**config.mk**
```make
export PLATFORM = ihp-sg13g2
export DESIGN_NAME = muldiv_unit
export DESIGN_NICKNAME = d
export VERILOG_FILES = /design/src/rtl/muldiv_pkg.sv /design/src/rtl/muldiv_unit_core.sv /design/src/rtl/muldiv_unit.sv
export SDC_FILE = /design/constraint.sdc
export NUM_CORES = 1
export LEC_CHECK = 0
export ABC_AREA = 1
export BUFFER_PORTS_ARGS = -buffer_cell sg13g2_buf_2
export CAP_MARGIN = 20
export CORE_MARGIN = 22
export CORE_UTILIZATION = 45
export CTS_CLUSTER_DIAMETER = 150
export DETAILED_ROUTE_END_ITERATION = 10
export GPL_TIMING_DRIVEN = 1
export PLACE_DENSITY = 0.64
export SYNTH_ARGS = -nofsm -noshare
export SYNTH_HDL_FRONTEND = slang
export SYNTH_SLANG_ARGS = --single-unit
```
**constraint.sdc**
```tcl
create_clock -name clk -period 12.7 [get_ports clk]
set_input_delay 1.905 -clock clk [delete_from_list [all_inputs] [get_ports clk]]
set_output_delay 1.905 -clock clk [all_outputs]
set_load 0.005 [all_outputs]
```
**src/rtl/muldiv_pkg.sv**
```systemverilog
// muldiv_pkg: RV32M funct3 encodings, FSM states and operand-signedness predicates.
package muldiv_pkg;

    typedef enum logic [2:0] {
        MD_MUL, MD_MULH, MD_MULHSU, MD_MULHU, MD_DIV, MD_DIVU, MD_REM, MD_REMU
    } op_e;

    typedef enum logic [1:0] {S_IDLE, S_BUSY, S_DONE} state_e;

    function automatic logic is_div(input logic [2:0] op);
        return op[2];
    endfunction

    function automatic logic is_signed_a(input logic [2:0] op);
        return op == MD_MUL || op == MD_MULH || op == MD_MULHSU || op == MD_DIV || op == MD_REM;
    endfunction

    function automatic logic is_signed_b(input logic [2:0] op);
        return op == MD_MUL || op == MD_MULH || op == MD_DIV || op == MD_REM;
    endfunction

endpackage

```
**src/rtl/muldiv_unit_core.sv**
```systemverilog
// muldiv_iter_core: XLEN-step shift-add / restoring-divide datapath on a 2*XLEN accumulator.
// MULDIV_FAST_MUL_EN: multiplies load the full product at start and hold it for the one BUSY step.
module muldiv_iter_core #(
    parameter int XLEN = 32,
    parameter int CW   = $clog2(XLEN)
) (
    input  logic              clk,
    input  logic              rst_n,
    input  logic              start,
    input  logic              step,
    input  logic              div,
    input  logic [XLEN-1:0]   a,
    input  logic [XLEN-1:0]   b,
    output logic [2*XLEN-1:0] acc_next,
    output logic              last
);

    logic [2*XLEN-1:0] acc, acc_ld, mstep, dstep;
    logic [XLEN-1:0]   b_r;
    logic [XLEN:0]     mul_sum, rem_sh, diff;
    logic [CW-1:0]     cnt, cnt_ld;
    logic              div_r, fast;

    // Multiply: hi += b when multiplier lsb set, then shift right. Divide: shift left, trial subtract.
    assign mul_sum  = {1'b0, acc[2*XLEN-1:XLEN]} + (acc[0] ? {1'b0, b_r} : '0);
    assign mstep    = {mul_sum, acc[XLEN-1:1]};
    assign rem_sh   = {acc[2*XLEN-1:XLEN], acc[XLEN-1]};
    assign diff     = rem_sh - {1'b0, b_r};
    assign dstep    = {diff[XLEN] ? rem_sh[XLEN-1:0] : diff[XLEN-1:0], acc[XLEN-2:0], ~diff[XLEN]};
    assign acc_next = fast ? acc : div_r ? dstep : mstep;
    assign last     = cnt == '0;

`ifdef MULDIV_FAST_MUL_EN
    assign fast   = !div_r;
    assign acc_ld = div ? {{XLEN{1'b0}}, a} : {{XLEN{1'b0}}, a} * {{XLEN{1'b0}}, b};
    assign cnt_ld = div ? CW'(XLEN - 1) : '0;
`else
    assign fast   = 1'b0;
    assign acc_ld = {{XLEN{1'b0}}, a};
    assign cnt_ld = CW'(XLEN - 1);
`endif

    always_ff @(posedge clk) begin
        if (!rst_n) begin
            acc   <= '0;
            b_r   <= '0;
            div_r <= 1'b0;
            cnt   <= '0;
        end else if (start) begin
            acc   <= acc_ld;
            b_r   <= b;
            div_r <= div;
            cnt   <= cnt_ld;
        end else if (step) begin
            acc   <= acc_next;
            cnt   <= last ? cnt : cnt - 1'b1;
        end
    end

endmodule

```
**src/rtl/muldiv_unit.sv**
```systemverilog
// muldiv_unit: RV32M multi-cycle multiply/divide with valid/ready handshake and tag pass-through.
// MULDIV_FAST_MUL_EN selects a single-cycle registered multiplier for MUL* (divide unchanged).
module muldiv_unit
    import muldiv_pkg::*;
#(
    parameter int XLEN  = 32,
    parameter int TAG_W = 5
) (
    input  logic             clk,
    input  logic             rst_n,
    input  logic             flush,
    input  logic             in_valid,
    output logic             in_ready,
    input  logic [2:0]       in_op,
    input  logic [XLEN-1:0]  in_a,
    input  logic [XLEN-1:0]  in_b,
    input  logic [TAG_W-1:0] in_tag,
    output logic             out_valid,
    input  logic             out_ready,
    output logic [XLEN-1:0]  out_result,
    output logic [TAG_W-1:0] out_tag
);

    localparam logic [XLEN-1:0] MIN_INT = {1'b1, {(XLEN-1){1'b0}}};

    state_e            state, state_nx;
    op_e               op_r;
    logic              neg_r, accept, sa, sb, b_zero, ovf, special, last;
    logic [XLEN-1:0]   a_mag, b_mag, sp_val, div_sel, fix;
    logic [2*XLEN-1:0] acc_next, prod_s;

    assign in_ready  = rst_n && !flush && state == S_IDLE;
    assign out_valid = state == S_DONE;
    assign accept    = in_valid && in_ready;
    assign sa        = is_signed_a(in_op) && in_a[XLEN-1];
    assign sb        = is_signed_b(in_op) && in_b[XLEN-1];
    assign a_mag     = sa ? -in_a : in_a;
    assign b_mag     = sb ? -in_b : in_b;
    assign b_zero    = in_b == '0;
    assign ovf       = (in_op == MD_DIV || in_op == MD_REM) && in_a == MIN_INT && &in_b;
    assign special   = is_div(in_op) && (b_zero || ovf);
    // in_op[1] separates REM* from DIV*; the overflow quotient MIN_INT equals in_a
    assign sp_val    = b_zero ? (in_op[1] ? in_a : '1) : (in_op[1] ? '0 : in_a);
    assign prod_s    = neg_r ? -acc_next : acc_next;
    assign div_sel   = op_r[1] ? acc_next[2*XLEN-1:XLEN] : acc_next[XLEN-1:0];
    assign fix       = is_div(op_r) ? (neg_r ? -div_sel : div_sel)
                     : op_r == MD_MUL ? prod_s[XLEN-1:0] : prod_s[2*XLEN-1:XLEN];

    muldiv_iter_core #(.XLEN(XLEN)) u_core (
        .clk      (clk),
        .rst_n    (rst_n),
        .start    (accept && !special),
        .step     (state == S_BUSY),
        .div      (is_div(in_op)),
        .a        (a_mag),
        .b        (b_mag),
        .acc_next (acc_next),
        .last     (last)
    );

    always_ff @(posedge clk) begin
        if (!rst_n) state <= S_IDLE;
        else        state <= state_nx;
    end

    always_comb begin
        state_nx = state;
        case (state)
            S_IDLE:  state_nx = accept ? (special ? S_DONE : S_BUSY) : S_IDLE;
            S_BUSY:  state_nx = last ? S_DONE : S_BUSY;
            S_DONE:  state_nx = out_ready ? S_IDLE : S_DONE;
            default: state_nx = S_IDLE;
        endcase
        if (flush) state_nx = S_IDLE;
    end

    always_ff @(posedge clk) begin
        if (!rst_n) begin
            out_result <= '0;
            out_tag    <= '0;
            op_r       <= MD_MUL;
            neg_r      <= 1'b0;
        end else if (!flush) begin
            if (accept) begin
                out_tag <= in_tag;
                op_r    <= op_e'(in_op);
                neg_r   <= (is_div(in_op) && in_op[1]) ? sa : sa ^ sb;
                if (special) out_result <= sp_val;
            end else if (state == S_BUSY && last) begin
                out_result <= fix;
            end
        end
    end

endmodule

```
==> impl_results.md, run 1 <==
* Metal3 WL post-DR at 27800 um
* Ranking of synthesized cells by area: dfrbpq_1 26%, a21oi_1 12%, nand2_1 9.8%
* Hold Buf Count CTS at 0
* Synth top area share at 26.5%
* Net Sw Frac at 24.7%
* Metal4 WL at 3370 um
* Routed WL per cell at 24.4 um
* Root buf cell: buf_8
* Final worst-path setup slack at 5840 ps
* Core footprint at 0.0590 mm^2
* Synth-to-layout area growth at 12.6%
* # DRC at 0
* Fmax at 146 MHz
* Design area at 0.0302 mm^2
* Worst setup SP type: input pin
* Worst hold slack at 283 ps
* PwrDens at 48.9 mW/mm^2
* Clock Path Buffers at 3
* Hold Path Depth at 2
* Hold path start: out_tag[0]
* Max cap viols at 0
* N_taps at 0
* Global-route wire length before repair at 104000 um
* Placer Congestion at 0.485
* R2r setup slk at 7120 ps
* Reg-to-Reg End: out_result[28]
* Leakage dissipation at 1.89 uW
* Placed cell area at 0.0286 mm^2
* Unique masters post-synth at 33
* CP Max Fanout at 8
* #FFs+latches synth at 145
* Relative slew slack at 76.0%
* Overall power at 1480 uW
* Via density at 6.02
* NetSw at 366 uW
* Cell Area, Synth at 0.0268 mm^2
* P_int at 1110 uW
* Die Width at 288 um
* Area of the die at 0.0830 mm^2
* Combinational share of power at 18.2%
* CP Launch Point: in_b[2]
* Total CTS buffers at 49
* DR vias at 16577
* Antenna Cells at 0
* CP max stage delay at 280 ps
* Hold path endpoint: out_tag[0]
* Pins over their fanout limit at 1
* CTS tree: built
* Most common cell in the netlist: nand2_1
* Post-CTS Setup Inserts at 0
* Min-Delay Path Class: reg2reg
* Most common cell on crit path: nor2_1
* CP arrival at 7110 ps
* Routed Wire Length at 67100 um
* Antenna viol nets, final at 0
* Max Slew Vio Count at 0
* Final Cycle Share at 54.0%
* Starting Density at 45.5%
* Drt pass-1 iters at 5
* Sequential share of power at 44.2%
* Ports at 116
* Global Route Usage Sum at 10.4%
* Dpl ws at 5560 ps
* Routed Metal2 length at 35900 um
* Clock transition at path regs at 20 ps
* # nets final at 2819
* Syn avg cell area at 10.9 um^2
* Worst-Margin Slew at 601 ps
* CP max-delay cell: nor2_1
* Synth cell count leaders: 364 x nand2_1, 346 x a21oi_1, 297 x inv_1, 277 x o21ai_1, 254 x nor2_1
* # rows at 64
* Top FF cell, synth: dfrbpq_1
* Register-to-Register Path Depth at 45
* Post-Synthesis Cells at 2460
* RSZ-0062 raised after global routing: no
* Clk pwr share at 37.6%
* WP buf/inv at 18
* Hold Vio Cnt, Final at 0
* Post-synth top area cell: dfrbpq_1
* Critical Path RT at 12950 ps
* Worst vdd ir at 0.970 mV
* PostCTS Resize Cnt at 0
* Total grt overflow at 0
* Setup TNS Final at 0 ps
* Minimum clock period after layout at 6860 ps
* Final HPWL DP at 54800 um
* Num Clock Sinks at 145
* Port Buffers at 115
* Largest net degree at the start of global routing at 17
* Iter 0 DRT Violations at 969
* CTS H-Tree Depth at 5
* Synth warn at 1
* Clock Latency Late Sink at 380 ps
* Top cell family by delay on the critical path: simple AND/OR/NAND/NOR gates
* Initial antenna violation count at 0
* Clock Skew at 9.11 ps
* Vias in the first global route at 16270
* Critical path type: in2reg
* Seq/Total Area, Yosys at 26.5%
* Failing checks: max-fanout violations
* Worst r2r src: u_core.b_r[0]
* Setup violators final at 0
* Critical path endpoint category: flip-flop
* Status: finished, violations left
* Share of cells above drive strength 1 at 7.70%
* Height of the die at 288 um
## per-stage QoR
stage               cells  utilization (%)
floorplan            2604                -
global placement     2691             48.5
detailed placement   2691             48.5
CTS                  2755             51.2
global route         2755             51.2
finish               2755             51.2
## state kept, by name (all words and copies together) (netlist names)
signal,count
state,2
u_core.cnt,5
u_core.div_r,1
op_r,3
u_core.acc,64
u_core.b_r,32
out_tag,5
neg_r,1
out_result,32
## cell families after synthesis
| group | Yosys count | share of synthesized area [%] |
|---|---|---|
| AND/OR/NAND/NOR | 1002 | 30.7 |
| XOR/XNOR | 133 | 7.20 |
| other | 1 | 0.0271 |
| AO/OA/AOI/OAI | 693 | 24.1 |
| buffers and inverters | 486 | 11.5 |
| flip-flops | 145 | 26.5 |
## layout by cell type, fill, tap and decap left out, drive strengths merged
| cell type | count |
|---|---|
| a22oi | 49 |
| a221oi | 6 |
| nand2b | 33 |
| and2 | 14 |
| a21o | 15 |
| buf | 323 |
| nor3 | 54 |
| xnor2 | 114 |
| nor2 | 263 |
| nand2 | 390 |
| o21ai | 277 |
| nor2b | 43 |
| a21oi | 346 |
| xor2 | 19 |
| dfrbpq | 145 |
| inv | 314 |
| nand3b | 23 |
| and3 | 5 |
| nand3 | 152 |
| nand4 | 18 |
| nor4 | 6 |
| or2 | 1 |
| tiehi | 145 |
## layer usage
| metal | GRT usage [%] | share of wire, % |
|---|---|---|
| Metal2 | 26.6 | 53 |
| Metal3 | 15.8 | 41 |
| Metal4 | 0.345 | 5.0 |
| Metal5 | 0 | 0.15 |
## power groups by stage
stage	registers (uW)	logic [uW]	clock network [uW]
after CTS	654	266	562
after global routing	655	299	586
after detailed placement	659	264	0
after global placement	659	261	0
after floorplan	652	195	0
final	654	270	555
## tightest hold or removal path, stage by stage (launching register included)
cell	delay, ps
dfrbpq_1	170
inv_1	30
a21oi_1	50
## worst max path at each step
stage	cells after the start	slack, ps	endpoint
after floorplan	46	7380	out_result[10]
after global placement	49	5730	out_result[4]
after detailed placement	48	5560	u_core.b_r[24]
after CTS	48	5960	u_core.b_r[24]
after global routing	48	5100	u_core.b_r[25]
final	48	5840	u_core.b_r[21]
## layout make-up
type	instances	area, um^2
fill	3762	28800
multi-input combinational	1828	16600
sequential	145	7100
timing repair buffer	274	2200
inverter	299	1630
clock buffer	49	1500
tie	145	1050
clock inverter	15	81.6
Note: power is estimated with default switching activity, not from simulation.
==> run 2, diff against run 1 <==
ABC_AREA = 0   (was 1)
PLACE_DENSITY = 0.66   (was 0.64)
clock period = 5.7 ns   (was 12.7 ns; I/O delays follow)
==> impl_results.md, run 2 <==
* Critical path endpoint category: flip-flop
* Failing checks: max-fanout violations
* Max reg flops at 64 (unchanged)
* CP Cell Sequence: nand3b_1, and3_1, a221oi_1, nor4_1, or3_1, a21o_1, xor2_1, buf_1, a221oi_1, and4_1, nand4_1, nor2_1, nand4_1, o21ai_1, xor2_1, a21oi_1, a221oi_1, a21oi_1
* Post-synth top area cell: dfrbpq_1
* #FFs+latches synth at 145 (unchanged)
* Most common cell in the netlist: nor2_1
* Max Slew Vio Count at 0 (unchanged)
* Setup violators final at 0 (unchanged)
* Routed Metal2 length at 43500 um (+21%)
* Cell Area, Synth at 0.0350 mm^2 (+30%)
* Antenna viol nets, final at 0 (unchanged)
* Net Sw Frac at 25.9% (+1.1 points)
* Synth-to-layout area growth at 8.01%
* Die Width at 323 um (+12%)
* CP max-delay cell: a221oi_1
* Simple-Gate Fraction of Synth Area at 35.9% (+5.1 points)
* Combinational share of power at 20.5% (+2.3 points)
* Global-route wire length before repair at 147000 um (+42%)
* # nets final at 3284 (+16%)
* Main combinational cell family by area after synthesis: simple AND/OR/NAND/NOR gates
* Drt pass-1 iters at 5 (unchanged)
* CTS H-Tree Depth at 5 (unchanged)
* Routed WL per cell at 30.2 um (+24%)
* CP max stage delay at 470 ps (+190 ps)
* Cell count after placement at 3156 (+17%)
* CP arrival at 5030 ps (-2080 ps)
* Antenna Cells at 0 (unchanged)
* Area of the die at 0.104 mm^2 (+25%)
* Final HPWL DP at 79800 um (+46%)
* Root buf cell: buf_16
* Routed Wire Length at 97300 um (+45%)
* Compound-gate portion of the synthesized area at 21.7% (-2.4 points)
* Unique masters post-synth at 39 (+18%)
* Sequential share of power at 36.0% (-8.2 points)
* Clock transition at path regs at 20 ps (about the same)
* Leakage dissipation at 2.59 uW (+37%)
* Fmax at 205 MHz
* Iter 0 DRT Violations at 1887 (+95%)
* Most flops, register: u_core.acc
* Finished Layout Cells at 3220 (+17%)
* Clock Skew at 13.7 ps (+4.55 ps)
* DR vias at 22377 (+35%)
* Min-Delay Path Class: reg2reg
* PwrDens at 105 mW/mm^2 (+120%)
* Hold Vio Cnt, Final at 0 (unchanged)
* Clock Latency Late Sink at 300 ps (-80 ps)
* Synth cell count leaders: 400 x nor2_1, 312 x buf_1, 281 x a21oi_1, 258 x nand2_1, 256 x o21ai_1
* Hold Buf Count CTS at 0 (unchanged)
* Worst-Margin Slew at 750 ps (+148 ps)
* # rows at 73 (+14%)
* Worst vdd ir at 3.55 mV (+270%)
* Status: finished, violations left
* Relative slew slack at 70.1% (-5.9 points)
* Port Buffers at 115 (unchanged)
* RSZ-0062 raised after global routing: no
* Placer Congestion at 0.542 (+12%)
* PostCTS Resize Cnt at 0 (unchanged)
* Core footprint at 0.0768 mm^2 (+30%)
* Height of the die at 323 um (+12%)
* Ports at 116 (unchanged)
* Total grt overflow at 0 (unchanged)
* Via density at 6.95 (+15%)
* Num Clock Sinks at 145 (unchanged)
* Synth top area share at 20.3% (-6.2 points)
* Metal4 WL at 7920 um (+140%)
* Syn avg cell area at 11.5 um^2 (+5.3%)
* Minimum clock period after layout at 4870 ps
* Vias in the first global route at 21257 (+31%)
* Synth warn at 1 (unchanged)
* Metal3 WL post-DR at 45600 um (+64%)
* Largest net degree at the start of global routing at 17 (unchanged)
* Seq/Total Area, Yosys at 20.3% (-6.2 points)
* Commonest non-fill, non-tap cell in the layout: nor2_1
* Most common cell on crit path: a221oi_1
* Ranking of synthesized cells by area: dfrbpq_1 20%, nor2_1 8.3%, a21oi_1 7.3%
* Top FF cell, synth: dfrbpq_1
* Clk pwr share at 43.5% (+5.9 points)
* Initial antenna violation count at 0 (unchanged)
* Critical Path RT at 5860 ps (-7090 ps)
* Biggest regs: u_core.acc: 64 flops, out_result: 32 flops, u_core.b_r: 32 flops
* Starting Density at 45.5% (about the same)
* # DRC at 0 (unchanged)
* Critical path type: reg2reg
* Util after Layout at 49.1% (-2.1 points)
* NetSw at 1030 uW (+180%)
* Post-CTS Setup Inserts at 0 (unchanged)
* CP Max Fanout at 8 (unchanged)
* Filler instances at 4763 (+27%)
* CTS tree: built
* Global Route Usage Sum at 12.1% (+1.7 points)
* Setup TNS Final at 0 ps (unchanged)
* Clock Path Buffers at 3 (unchanged)
* Post-synthesis xor/xnor area fraction at 7.02% (-0.18 points)
* Max cap viols at 0 (unchanged)
* Pins over their fanout limit at 1 (unchanged)
* Total CTS buffers at 49 (unchanged)
* Worst setup SP type: flip-flop
* N_taps at 0 (unchanged)
* Most frequent cells in the layout: 400 x nor2_1, 297 x buf_1, 281 x a21oi_1
* Share of cells above drive strength 1 at 5.84% (-1.9 points)
* Post-Synthesis Cells at 3046 (+24%)
* Final Cycle Share at 85.4%
* Post-synthesis mux area share at 3.03% (+3.0 points)
* P_int at 2950 uW (+170%)
run 2: changes by cell type in the layout (fill, tap and decap cells not counted), sizes merged, moves of 49 or more:
cell and change:
nor2 +137, mux2 +52, a221oi +97, nor4 +53, a21oi -63, nand2b +49
nor3 +54, nand2 -131, inv -213, buf +138, and2 +61
run 2: path summary, 6_finish.rpt:
kind                                startpoint             end  depth (start not counted)  slack [ps]
worst max register to register   u_core.b_r[1]  out_result[24]                         18         830
worst min register to register  out_result[23]  out_result[23]                          2         290
worst max-delay path             u_core.b_r[1]  out_result[24]                         18         830
worst min-delay path            out_result[23]  out_result[23]                          2         290
run 2: critical path: cells and delay by family, from the launching register on:
family,cells,cell delay [ps]
xor+xnor,2,370
buf+inv,1,200
flops,1,270
compound gates,7,1760
simple gates,8,2110
run 2: routing by layer:
metal / GRT usage, % / vias to the layer above / share of wire (%)
Metal4: 0.986 / 35 / 8.1
Metal3: 20.1 / 1136 / 47
Metal1: - / 10741 / -
Metal5: 0 / - / 0.29
Metal2: 28.2 / 10465 / 45
run 2: area by class of cell:
class,instances,area (um^2),share of cell area (%)
timing repair buffer,412,3200,8.47
clock buffer,49,2220,5.89
inverter,86,470,1.24
multi-input combinational,2368,23600,62.6
clock inverter,15,81.6,0.216
sequential,145,7100,18.8
tie,145,1050,2.79
run 2: metrics by stage:
stage / hold WS [ps] / setup WS [ps] / cell area (um^2) / power [uW]
global placement: 277 / 1160 / 35500 / 2210
detailed placement: 282 / 970 / 35500 / 2230
finish: 288 / 833 / 37800 / 3980
floorplan: 274 / 2040 / 36000 / 2050
CTS: 288 / 973 / 37800 / 3960
global route: 307 / 540 / 37800 / 4100
run 2: power by group through the flow:
stage	combinational, uW	clock (uW)	sequential [uW]
floorplan	620	0	1430
global placement	771	0	1440
detailed placement	786	0	1440
CTS	791	1730	1430
global route	883	1780	1430
finish	814	1730	1430
run 2: cell families (layout without fill, tap and decap cells):
| logic type | Yosys count | after routing |
|---|---|---|
| compound gates | 743 | 743 |
| simple gates | 1401 | 1401 |
| buf+inv | 532 | 562 |
| flops | 145 | 145 |
| xor+xnor | 169 | 169 |
| other cells | 1 | 145 |
| mux | 55 | 55 |
==> run 3, diff against run 2 <==
PLACE_DENSITY = 0.63   (was 0.66)
clock period = 5.63 ns   (was 5.7 ns; I/O delays follow)
==> impl_results.md, run 3 (synthesis results as in run 2) <==
* Sequential share of power at 35.9% (about the same)
* Most frequent cells in the layout: 400 x nor2_1, 298 x buf_1, 281 x a21oi_1
* CP arrival at 4690 ps (-340 ps)
* CP Max Fanout at 8 (unchanged)
* Routed WL per cell at 30.8 um (+1.9%)
* Biggest regs: u_core.acc: 64 flops, out_result: 32 flops, u_core.b_r: 32 flops
* CTS tree: built
* CTS H-Tree Depth at 5 (unchanged)
* Leakage dissipation at 2.58 uW (-0.17%)
* Starting Density at 45.5% (unchanged)
* Ports at 116 (unchanged)
* Placed cell area at 0.0355 mm^2 (about the same)
* # rows at 73 (unchanged)
* Routed Wire Length at 99300 um (+2.0%)
* Filler instances at 4766 (+0.063%)
* Worst setup SP type: flip-flop
* Critical Path RT at 5780 ps (-80 ps)
* Clock Skew at 11.2 ps (-2.49 ps)
* Failing checks: max-fanout violations
* Initial antenna violation count at 0 (unchanged)
* # DRC at 0 (unchanged)
* Commonest non-fill, non-tap cell in the layout: nor2_1
* Relative slew slack at 72.9% (+2.8 points)
* Clock transition at path regs at 20 ps (about the same)
* Setup violators final at 0 (unchanged)
* Net Sw Frac at 26.0% (+0.19 points)
* Vias in the first global route at 21397 (+0.66%)
* Design area at 0.0378 mm^2 (about the same)
* Util after Layout at 49.2% (about the same)
* Min-Delay Path Class: reg2reg
* Max Slew Vio Count at 0 (unchanged)
* # nets final at 3287 (+0.091%)
* Drt pass-1 iters at 5 (unchanged)
* Post-CTS Setup Inserts at 0 (unchanged)
* Clock Latency Late Sink at 310 ps (about the same)
* Critical path type: reg2reg
* P_int at 2980 uW (+1.3%)
* Total CTS buffers at 49 (unchanged)
* Via density at 6.98 (+0.45%)
* Most flops, register: u_core.acc
* Dpl ws at 912 ps (-58.0 ps)
* Root buf cell: buf_16
* DR vias at 22499 (+0.55%)
* Clk pwr share at 43.6% (about the same)
* Overall power at 4040 uW (+1.5%)
* Max cap viols at 0 (unchanged)
* Minimum clock period after layout at 4530 ps (-333 ps)
* Clock Path Buffers at 3 (unchanged)
* Status: finished, violations left
* Critical path endpoint category: flip-flop
* Core footprint at 0.0768 mm^2 (unchanged)
* Area of the die at 0.104 mm^2 (unchanged)
* Worst-Margin Slew at 680 ps (-69.7 ps)
* Global-route wire length before repair at 149000 um (+1.3%)
* Final HPWL DP at 81600 um (+2.3%)
* PostCTS Resize Cnt at 0 (unchanged)
* Antenna Cells at 0 (unchanged)
* Iter 0 DRT Violations at 1817 (-3.7%)
* Hold Buf Count CTS at 0 (unchanged)
* PwrDens at 107 mW/mm^2 (+1.5%)
* Synth-to-layout area growth at 8.08% (about the same)
* Final worst-path setup slack at 1100 ps (+263 ps)
* RSZ-0062 raised after global routing: no
* Num Clock Sinks at 145 (unchanged)
* Combinational share of power at 20.5% (about the same)
* NetSw at 1050 uW (+2.3%)
* Total grt overflow at 0 (unchanged)
* Max reg flops at 64 (unchanged)
* Global Route Usage Sum at 12.3% (+0.22 points)
* Hold Vio Cnt, Final at 0 (unchanged)
* Pins over their fanout limit at 1 (unchanged)
* Setup TNS Final at 0 ps (unchanged)
* Placer Congestion at 0.553 (+2.0%)
* Final Cycle Share at 80.5% (-4.9 points)
* Antenna viol nets, final at 0 (unchanged)
* Worst vdd ir at 3.70 mV (+4.4%)
* Share of cells above drive strength 1 at 5.90% (+0.057 points)
* Height of the die at 323 um (unchanged)
* Largest net degree at the start of global routing at 17 (unchanged)
* Port Buffers at 115 (unchanged)
* Fmax at 221 MHz (+7.4%)
* N_taps at 0 (unchanged)
* Die Width at 323 um (unchanged)
-- run 3: changes by cell type in the layout (fill, tap and decap cells not counted), sizes merged --
cell	previous run	this run
buf	461	464
-- run 3: cell type report --
type                    instances  area [um^2]  share of cell area [%]
flip-flops and latches        145         7100                    18.8
tie cells                     145         1050                    2.79
multi-input cells            2368        23600                    62.5
repair buffers                415         3220                    8.53
inverters                      86          470                    1.24
clock buffers                  49         2220                    5.88
clock inverters                15         81.6                   0.216
-- run 3: power by group through the flow --
stage | Sequential, uW | Clock, uW | Combinational (uW)
3_3_place_gp | 1460 | 0 | 790
4_1_cts | 1450 | 1760 | 807
3_5_place_dp | 1460 | 0 | 803
2_1_floorplan | 1440 | 0 | 628
5_1_grt | 1450 | 1810 | 899
6_report | 1450 | 1760 | 827
-- run 3: worst paths after layout --
path,endpoint,depth (start not counted),startpoint,slack [ps]
worst max-delay path,out_result[25],20,u_core.b_r[5],1100
worst min-delay path,out_result[23],2,out_result[23],290
worst max register to register,out_result[25],20,u_core.b_r[5],1100
worst min register to register,out_result[23],2,out_result[23],290
-- run 3: critical path, cell delays in order (launching register included) --
cell,delay [ps]
dfrbpq_1,180
buf_1,170
nor2b_1,190
o21ai_1,100
a221oi_1,390
nor4_1,140
or3_1,240
a21o_1,160
xor2_1,150
buf_1,170
a221oi_1,170
buf_1,180
and4_1,250
nand4_1,320
nor2_1,340
nand4_1,430
nor2b_1,330
and3_1,180
or4_1,100
o21ai_1,60
o21ai_1,140
-- run 3: stage by stage --
step | hold slack (ps) | cells
after floorplan | 274 | 3190
after global placement | 280 | 3159
after detailed placement | 284 | 3159
after CTS | 289 | 3223
after global routing | 308 | 3223
final | 289 | 3223
-- run 3: layer usage --
layer | global-route usage [%] | routed length [um]
Metal2 | 28.3 | 44300
Metal3 | 20.9 | 47000
Metal4 | 0.919 | 7640
Metal5 | 0 | 394
